**config.mk**
```make
export PLATFORM = ihp-sg13g2
export DESIGN_NAME = dcf77_encoder_flat
export DESIGN_NICKNAME = d
export VERILOG_FILES = /design/src/rtl/dcf77_encoder_if.sv /design/src/rtl/dcf77_encoder.sv /design/src/flat_wrapper.sv
export SDC_FILE = /design/constraint.sdc
export NUM_CORES = 1
export LEC_CHECK = 0
export BUFFER_PORTS_ARGS = -buffer_cell sg13g2_buf_2
export CORE_MARGIN = 20
export CORE_UTILIZATION = 42
export CTS_CLUSTER_DIAMETER = 120
export CTS_CLUSTER_SIZE = 5
export DETAILED_ROUTE_END_ITERATION = 16
export GPL_TIMING_DRIVEN = 0
export HOLD_SLACK_MARGIN = 0.08
export MAX_ROUTING_LAYER = Metal4
export PLACE_DENSITY = 0.63
export RECOVER_POWER = 25
export SYNTH_ARGS = -nofsm -noshare
export SYNTH_HDL_FRONTEND = slang
export SYNTH_SLANG_ARGS = --single-unit
```
**constraint.sdc**
```tcl
create_clock -name clk -period 2.8 [get_ports clk]
set_input_delay 0.56 -clock clk [delete_from_list [all_inputs] [get_ports clk]]
set_output_delay 0.56 -clock clk [all_outputs]
set_load 0.01 [all_outputs]
```
**src/rtl/dcf77_encoder_if.sv**
```systemverilog
// Frame hand-off channel into the DCF77 encoder: a 59-bit minute frame
// in receiver data_hold layout with a valid/ready handshake.
interface dcf77_encoder_if;
    logic [58:0] frame;
    logic        frame_valid;
    logic        frame_ready;

    modport master (
        output frame,
        output frame_valid,
        input  frame_ready
    );

    modport slave (
        input  frame,
        input  frame_valid,
        output frame_ready
    );
endinterface

```
**src/rtl/dcf77_encoder.sv**
```systemverilog
// DCF77 transmit-side encoder: turns a double-buffered 59-bit frame into a
// demodulated pulse train, one bit per second, bit 0 first, second 59 blank.
module dcf77_encoder #(
    parameter int CLK_HZ    = 24_000_000,
    parameter int T_ZERO_MS = 100,
    parameter int T_ONE_MS  = 200
) (
    input  logic                  clk,
    input  logic                  rst,
    dcf77_encoder_if.slave        s_frame,
    output logic                  o_tx,
    output logic                  o_busy,
    output logic [5:0]            o_sec,
    output logic                  o_sec_tick,
    output logic                  o_min_start,
    output logic                  o_underrun
);

    localparam int               DIV      = CLK_HZ / 1000;
    localparam int               DIV_W    = (DIV > 1) ? $clog2(DIV) : 1;
    localparam logic [DIV_W-1:0] DIV_LAST = DIV_W'(DIV - 1);
    localparam logic [9:0]       MS_LAST  = 10'd999;
    localparam logic [5:0]       SEC_LAST = 6'd59;
    localparam logic [9:0]       W_ZERO   = 10'(T_ZERO_MS);
    localparam logic [9:0]       W_ONE    = 10'(T_ONE_MS);

    typedef enum logic {
        ST_IDLE,
        ST_RUN
    } state_t;

    state_t             r_state;
    state_t             w_state_next;
    logic               w_start;

    logic [DIV_W-1:0]   r_div;
    logic [9:0]         r_ms;
    logic [5:0]         r_sec;
    logic [58:0]        r_act;
    logic [58:0]        r_hold;
    logic               r_hold_full;
    logic               r_sec_tick;
    logic               r_min_start;
    logic               r_underrun;

    logic               w_run;
    logic               w_accept;
    logic               w_ms_strobe;
    logic               w_sec_wrap;
    logic               w_boundary;
    logic               w_bit;
    logic [9:0]         w_width;
    logic               w_tx;

    assign w_run       = (r_state == ST_RUN);
    assign w_accept    = s_frame.frame_valid && !r_hold_full;
    assign w_ms_strobe = w_run && (r_div == DIV_LAST);
    assign w_sec_wrap  = w_ms_strobe && (r_ms == MS_LAST);
    assign w_boundary  = w_sec_wrap && (r_sec == SEC_LAST);

    // Second 59 carries no bit, so the act index is only consulted below it.
    assign w_bit   = (r_sec != SEC_LAST) ? r_act[r_sec] : 1'b0;
    assign w_width = w_bit ? W_ONE : W_ZERO;
    assign w_tx    = w_run && (r_sec != SEC_LAST) && (r_ms < w_width);

    always_ff @(posedge clk) begin
        if (rst) begin
            r_state <= ST_IDLE;
        end else begin
            r_state <= w_state_next;
        end
    end

    always_comb begin
        w_state_next = r_state;
        w_start      = 1'b0;
        case (r_state)
            ST_IDLE: begin
                if (w_accept) begin
                    w_state_next = ST_RUN;
                    w_start      = 1'b1;
                end
            end
            ST_RUN: begin
                w_state_next = ST_RUN;
            end
            default: begin
                w_state_next = ST_IDLE;
            end
        endcase
    end

    always_ff @(posedge clk) begin
        if (rst) begin
            r_div       <= '0;
            r_ms        <= '0;
            r_sec       <= '0;
            r_sec_tick  <= 1'b0;
            r_min_start <= 1'b0;
        end else begin
            r_sec_tick  <= 1'b0;
            r_min_start <= 1'b0;
            if (w_start) begin
                r_div       <= '0;
                r_ms        <= '0;
                r_sec       <= '0;
                r_sec_tick  <= 1'b1;
                r_min_start <= 1'b1;
            end else if (w_run) begin
                r_div <= w_ms_strobe ? '0 : r_div + 1'b1;
                if (w_ms_strobe) begin
                    r_ms <= (r_ms == MS_LAST) ? 10'd0 : r_ms + 10'd1;
                end
                if (w_sec_wrap) begin
                    r_sec      <= (r_sec == SEC_LAST) ? 6'd0 : r_sec + 6'd1;
                    r_sec_tick <= 1'b1;
                end
                if (w_boundary) begin
                    r_min_start <= 1'b1;
                end
            end
        end
    end

    // A frame offered on the minute edge with hold empty bypasses hold entirely.
    always_ff @(posedge clk) begin
        if (rst) begin
            r_act       <= '0;
            r_hold      <= '0;
            r_hold_full <= 1'b0;
            r_underrun  <= 1'b0;
        end else begin
            r_underrun <= 1'b0;
            if (w_start) begin
                r_act <= s_frame.frame;
            end else if (w_run) begin
                if (w_boundary) begin
                    if (r_hold_full) begin
                        r_act       <= r_hold;
                        r_hold_full <= 1'b0;
                    end else if (w_accept) begin
                        r_act <= s_frame.frame;
                    end else begin
                        r_underrun <= 1'b1;
                    end
                end else if (w_accept) begin
                    r_hold      <= s_frame.frame;
                    r_hold_full <= 1'b1;
                end
            end
        end
    end

    assign s_frame.frame_ready = !r_hold_full;
    assign o_tx                = w_tx;
    assign o_busy              = w_run;
    assign o_sec               = r_sec;
    assign o_sec_tick          = r_sec_tick;
    assign o_min_start         = r_min_start;
    assign o_underrun          = r_underrun;

endmodule
```
**src/flat_wrapper.sv**
```systemverilog
// flat-port wrapper written by rule: the top's interface ports become plain ports
module dcf77_encoder_flat 
#(
    parameter int CLK_HZ    = 24_000_000,
    parameter int T_ZERO_MS = 100,
    parameter int T_ONE_MS  = 200
)
  (clk, rst, o_tx, o_busy, o_sec, o_sec_tick, o_min_start, o_underrun, s_frame_frame, s_frame_frame_valid, s_frame_frame_ready);
  dcf77_encoder_if s_frame_i ();
  input  logic clk;
  input  logic rst;
  output logic o_tx;
  output logic o_busy;
  output logic [5:0] o_sec;
  output logic o_sec_tick;
  output logic o_min_start;
  output logic o_underrun;
  input wire logic [$bits(s_frame_i.frame)-1:0] s_frame_frame;
  input wire logic [$bits(s_frame_i.frame_valid)-1:0] s_frame_frame_valid;
  output wire logic [$bits(s_frame_i.frame_ready)-1:0] s_frame_frame_ready;
  assign s_frame_i.frame = s_frame_frame;
  assign s_frame_i.frame_valid = s_frame_frame_valid;
  assign s_frame_frame_ready = s_frame_i.frame_ready;
  dcf77_encoder #(.CLK_HZ(CLK_HZ), .T_ZERO_MS(T_ZERO_MS), .T_ONE_MS(T_ONE_MS)) u_core (.clk(clk), .rst(rst), .s_frame(s_frame_i), .o_tx(o_tx), .o_busy(o_busy), .o_sec(o_sec), .o_sec_tick(o_sec_tick), .o_min_start(o_min_start), .o_underrun(o_underrun));
endmodule
```
==> impl_metrics.env, run 1 <==
export IMPL_status="complete, but fails checks"
export IMPL_violations="max-fanout violations"
export IMPL_diodes=0
export IMPL_synth_top_area_share=0.522
export IMPL_drtIter0Drc=283
export IMPL_worst_setup_path_end_kind="output port"
export IMPL_ant_nets=0
export IMPL_switching_share=0.170
export IMPL_worst_endpoint_required_ns=2.24
export IMPL_period_share=0.927
export IMPL_viasPerCell=5.64
export IMPL_die_h_um=226
export IMPL_drt_total_wl_um=29800
export IMPL_overflow=0
export IMPL_drive_gt1_frac=0.118
export IMPL_maxCapViolations=0
export IMPL_busiest_layer="Metal2"
export IMPL_leakage_nw=1060
export IMPL_yosysWarningCount=1
export IMPL_skew_ns=0.00487
export IMPL_fin_nets=1257
export IMPL_power_density_nw_per_um2=332
export IMPL_synth_top_cells_by_area="dfrbpq_1 (52%), nand2_1 (6.8%), a221oi_1 (6.1%), a21oi_1 (4.5%), o21ai_1 (4.5%)"
export IMPL_rsz0062_at_grt="no"
export IMPL_slew_violations=0
export IMPL_slew_headroom=0.793
export IMPL_syn_inst=862
export IMPL_place_congestion=0.610
export IMPL_synth_top_area_cell="dfrbpq_1"
export IMPL_tap_cells=0
export IMPL_grt_pass1_wl_um=47100
export IMPL_ys_ff_latch=154
export IMPL_grt_use_metal2=0.203
export IMPL_gr_usage_metal4=0
export IMPL_hold_viol_final=0
export IMPL_critical_path_peak_fanout=8
export IMPL_fp_dieW_um=226
export IMPL_use_metal3=0.123
export IMPL_r2r_slack_ns=0.32
export IMPL_total_power_mw=6.02
export IMPL_cts_tree="done"
export IMPL_cts_root_buffer="buf_8"
export IMPL_crit_type="reg -> out"
export IMPL_insertion_delay_ns=0.37
export IMPL_combinationalPowerShare=0.064
export IMPL_cts_sinks=154
export IMPL_cts_buffer_depth=3
export IMPL_vias=6760
export IMPL_drv_fanout=1
export IMPL_syn_area_per_cell_um2=16.8
export IMPL_report_final_setup_viol=0
export IMPL_cts_buffers=49
export IMPL_cts_resized=0
export IMPL_ctsHoldBuffers=0
export IMPL_n_fill_cell=1896
export IMPL_yosysUniqueCellTypes=35
export IMPL_clk_pin_slew_ns=0.03
export IMPL_grt_max_degree=17
export IMPL_core_um2=33600
export IMPL_syn_area_um2=14500
export IMPL_dr_pass1_iters=5
export IMPL_switchingPower_mw=1.02
export IMPL_intPower_mw=4.99
export IMPL_period_minus_slack_ns=2.59
export IMPL_most_common_layout_cells="dfrbpq_1 (154), tiehi (154), nand2_1 (136)"
export IMPL_crit_arrival_ns=2.03
export IMPL_initial_utilization=0.430
export IMPL_grt_usage=0.110
export IMPL_critPathLaunchType="register"
export IMPL_postCtsSetupBuffers=0
export IMPL_ios=74
export IMPL_htree_num_levels=5
export IMPL_setup_tns_ns=0
export IMPL_ys_seq_area_frac=0.522
export IMPL_dp_hpwl_um=23000
export IMPL_rows=48
export IMPL_antenna_found_initial=0
export IMPL_wl_per_cell_um=24.9
export IMPL_ys_flop_type="dfrbpq_1"
export IMPL_stdcell_area_um2=18100
export IMPL_syn2layout_area_growth_pct=25.2
export IMPL_die_area_um2=50900
export IMPL_seqPwrFrac=0.528
export IMPL_hp_class="reg -> reg"
export IMPL_pwr_share_clk=0.408
export IMPL_fmax_ghz=0.385
export IMPL_placedInstanceArea_um2=16600
export IMPL_port_buffers=72
export IMPL_drc=0
export IMPL_worstMarginPinSlew_ns=0.518
export IMPL_ir_drop_mv=4.16
export IMPL_grt_pass1_vias=7120
logic make-up (layout without fill, tap and decap cells):
| kind of cell | Yosys count | count (layout) | share of synthesized area |
|---|---|---|---|
| AND/OR/NAND/NOR | 304 | 304 | 0.177 |
| AO/OA/AOI/OAI | 207 | 207 | 0.154 |
| flip-flops | 154 | 154 | 0.522 |
| buffers and inverters | 148 | 332 | 0.0812 |
| XOR/XNOR | 26 | 26 | 0.0261 |
| multiplexers | 22 | 22 | 0.0400 |
| other | 1 | 154 | 0.000502 |
worst max-delay path: stages (launching register included):
cell	delay (ns)
dfrbpq_1	0.22
buf_2	0.17
buf_1	0.15
buf_1	0.28
mux4_1	0.23
mux2_1	0.13
nor4_1	0.13
nor3_1	0.08
o21ai_1	0.09
a21oi_1	0.07
buf_2	0.11
final timing paths:
kind | startpoint | end | depth (start not counted)
worst max-delay path | u_core.o_sec[1] | o_tx | 10
worst min-delay path | u_core.r_hold[3] | u_core.r_hold[3] | 2
worst max register to register | u_core.o_busy | u_core.r_act[41] | 15
worst min register to register | u_core.r_hold[3] | u_core.r_hold[3] | 2
per-stage QoR:
| stage | cells | utilization | setup WS [ns] | hold WS, ns |
|---|---|---|---|---|
| floorplan | 1015 | - | 1.07 | 0.276 |
| global placement | 1087 | 0.483 | 0.607 | 0.284 |
| detailed placement | 1144 | 0.495 | 0.488 | 0.286 |
| CTS | 1199 | 0.541 | 0.136 | 0.294 |
| global route | 1199 | 0.539 | 0.0274 | 0.308 |
| finish | 1199 | 0.539 | 0.206 | 0.294 |
registers in the layout (all words and copies together) (netlist names):
register,cells
u_core.o_underrun,1
u_core.r_ms,10
u_core.r_act,59
u_core.o_sec_tick,1
u_core.r_hold_full,1
u_core.o_busy,1
u_core.o_min_start,1
u_core.o_sec,6
u_core.r_hold,59
u_core.r_div,15
power groups by stage:
| stage | clock network, mW | registers (mW) | logic (mW) |
|---|---|---|---|
| 2_1_floorplan | 0 | 3.19 | 0.244 |
| 3_3_place_gp | 0 | 3.20 | 0.361 |
| 3_5_place_dp | 0 | 3.20 | 0.387 |
| 4_1_cts | 2.48 | 3.18 | 0.389 |
| 5_1_grt | 2.59 | 3.18 | 0.435 |
| 6_report | 2.46 | 3.18 | 0.388 |
layer usage:
metal   up-vias  part of all wire  routed length [µm]
Metal5        -                 0                   0
Metal4        0             0.026                 763
Metal3      117              0.43               12900
Metal2     3050              0.54               16200
Metal1     3593                 -                   -
cell usage after synthesis, types with 7 or more instances:
master    count
or2_1        61
o21ai_1      71
buf_2        14
a21oi_1      72
nand3_1      14
inv_1        66
nor2_1       40
a221oi_1     61
mux4_1        9
nand4_1       8
dfrbpq_1    154
nor4_1        8
mux2_1       13
nand2_1     136
buf_4         8
xnor2_1       9
xor2_1       17
and2_1        7
buf_1        53
area by class of cell:
cell class / instances / area (µm²) / share of cell area
plain buffers: 82 / 775 / 0.0428
clock buffers: 49 / 1500 / 0.0831
clock inverters: 6 / 32.7 / 0.00180
inverters: 66 / 359 / 0.0198
multi-input cells: 559 / 5730 / 0.316
flip-flops and latches: 154 / 7540 / 0.417
tie cells: 154 / 1120 / 0.0617
repair buffers: 129 / 1050 / 0.0579
Note: power is estimated with default switching activity, not from simulation.
==> run 2, diff against run 1 <==
- REMOVE_ABC_BUFFERS: not set -> 1
==> impl_metrics.env, run 2 (synthesis results as in run 1) <==
export IMPL_crit_type="reg -> reg"
export IMPL_fin_nets=1217
export IMPL_seq_area_um2=7550
export IMPL_clk_pin_slew_ns=0.03
export IMPL_tap_cells=0
export IMPL_drtIter0Drc=402
export IMPL_cts_root_buffer="buf_8"
export IMPL_worst_endpoint_required_ns=3.02
export IMPL_stdcell_area_um2=17700
export IMPL_htree_num_levels=5
export IMPL_slew_violations=0
export IMPL_place_congestion=0.624
export IMPL_hold_viol_final=0
export IMPL_fp_dieW_um=226
export IMPL_wl_per_cell_um=25.8
export IMPL_crit_arrival_ns=2.84
export IMPL_report_final_setup_viol=0
export IMPL_worstMarginPinSlew_ns=0.306
export IMPL_reg_top3="u_core.r_act: 59 flops, u_core.r_hold: 59 flops, u_core.r_div: 15 flops"
export IMPL_initial_utilization=0.430
export IMPL_leakage_nw=1080
export IMPL_dr_pass1_iters=4
export IMPL_status="complete, but fails checks"
export IMPL_insertion_delay_ns=0.37
export IMPL_critical_path_peak_fanout=8
export IMPL_core_um2=33600
export IMPL_rows=48
export IMPL_critPathLaunchType="register"
export IMPL_grt_pass1_wl_um=46900
export IMPL_drive_gt1_frac=0.109
export IMPL_fin_cells=1159
export IMPL_viasPerCell=5.76
export IMPL_maxCapViolations=0
export IMPL_n_fill_cell=1945
export IMPL_most_common_layout_cells="tiehi (154), dfrbpq_1 (153), nand2_1 (136)"
export IMPL_critPathSlowestCell="dfrbpq_2"
export IMPL_grt_usage=0.111
export IMPL_final_common_cell="tiehi"
export IMPL_worst_setup_path_end_kind="register"
export IMPL_antenna_found_initial=0
export IMPL_multiInputGateArea_um2=5740
export IMPL_die_area_um2=50900
export IMPL_port_buffers=73
export IMPL_fmax_ghz=0.382
export IMPL_ctsHoldBuffers=0
export IMPL_violations="max-fanout violations"
export IMPL_slew_headroom=0.878
export IMPL_overflow=0
export IMPL_grt_pass1_vias=6929
export IMPL_worstPathCellList="buf_2, buf_1, and2_1, nand4_1, nor2_2, a21o_2, buf_1, buf_2, nand2_2, buf_1, buf_1, buf_2, a221oi_1"
export IMPL_grt_max_degree=17
export IMPL_ant_nets=0
export IMPL_dpl_cell_count=1103
export IMPL_diodes=0
export IMPL_cts_buffers=49
export IMPL_vias=6675
export IMPL_period_share=0.936
export IMPL_rsz0062_at_grt="no"
export IMPL_power_density_nw_per_um2=339
export IMPL_drt_total_wl_um=29900
export IMPL_worst_path_largest_cell_delay_ns=0.30
export IMPL_dp_hpwl_um=22700
export IMPL_ir_drop_mv=6.25
export IMPL_path_buf_inv=7
export IMPL_cts_tree="done"
export IMPL_drv_fanout=1
export IMPL_skew_ns=0.00520
export IMPL_critical_path_top_delay_family="buffers and inverters"
export IMPL_cts_buffer_depth=3
export IMPL_drc=0
export IMPL_die_h_um=226
export IMPL_hp_class="reg -> reg"
export IMPL_syn2layout_area_growth_pct=22.2
export IMPL_period_minus_slack_ns=2.62
export IMPL_ios=74
export IMPL_placedInstanceArea_um2=16100
export IMPL_crit_top_cell="buf_1"
export IMPL_cts_sinks=154
==> run 2: cell count changes in the layout (fill, tap and decap cells not counted) <==
cell and change:
buf_2 -6, buf_4 -7, nor2_2 +1, nor4_2 +1, nor4_1 -1, dfrbpq_2 +1
nor2_1 -1, buf_1 -22, buf_8 -4, buf_16 -1, dfrbpq_1 -1
==> run 2: layer usage <==
metal	vias up	share of wire	routed length, µm	global-route usage
Metal3	155	0.45	13500	0.130
Metal1	3511	-	-	-
Metal5	-	0	0	-
Metal2	3009	0.51	15400	0.196
Metal4	0	0.034	1030	0.00112
==> run 2: worst paths after layout <==
kind | startpoint | endpoint | slack (ns) | cells past startpoint
max | u_core.o_sec[0] | u_core.r_act[40] | 0.18 | 13
max reg2reg | u_core.o_sec[0] | u_core.r_act[40] | 0.18 | 13
min | u_core.r_hold[6] | u_core.r_hold[6] | 0.29 | 2
min reg2reg | u_core.r_hold[6] | u_core.r_hold[6] | 0.29 | 2
==> run 2: final cells by class <==
type / instances / share of cell area
inverter: 66 / 0.0203
multi-input combinational: 559 / 0.325
sequential: 154 / 0.427
tie: 154 / 0.0633
clock inverter: 6 / 0.00185
timing repair buffer: 171 / 0.0774
clock buffer: 49 / 0.0851
==> run 2: what timing repair did <==
| action | 4_1_cts | 5_1_grt |
|---|---|---|
| pin swaps | 0 | 1 |
| setup buffers | 0 | 2 |
| resized for setup | 3 | 6 |
| endpoints found under the setup margin | 42 | 42 |
| gates cloned | 0 | 0 |
==> run 2: report_power, final <==
part / internal (mW) / switching, mW
clock network: 1.70 / 0.761
logic: 0.133 / 0.225
registers: 3.14 / 0.0372
total: 4.97 / 1.02
==> run 2: per-stage QoR <==
stage	util	setup slack [ns]	setup TNS [ns]	hold slack (ns)	total power [mW]
CTS	0.525	0.0318	0	0.296	6.02
detailed placement	0.480	-0.203	-3.17	0.289	3.55
global placement	0.459	-1.03	-108.58	0.284	3.53
finish	0.526	0.180	0	0.294	5.99
floorplan	-	0.308	0	0.270	3.39
global route	0.526	0.00931	0	0.306	6.18
==> run 2: tightest hold or removal path, delay by kind of cell, from the launching register on <==
family	cells	cell delay [ns]
AND/OR/NAND/NOR	1	0.03
AO/OA/AOI/OAI	1	0.05
flip-flops	1	0.17
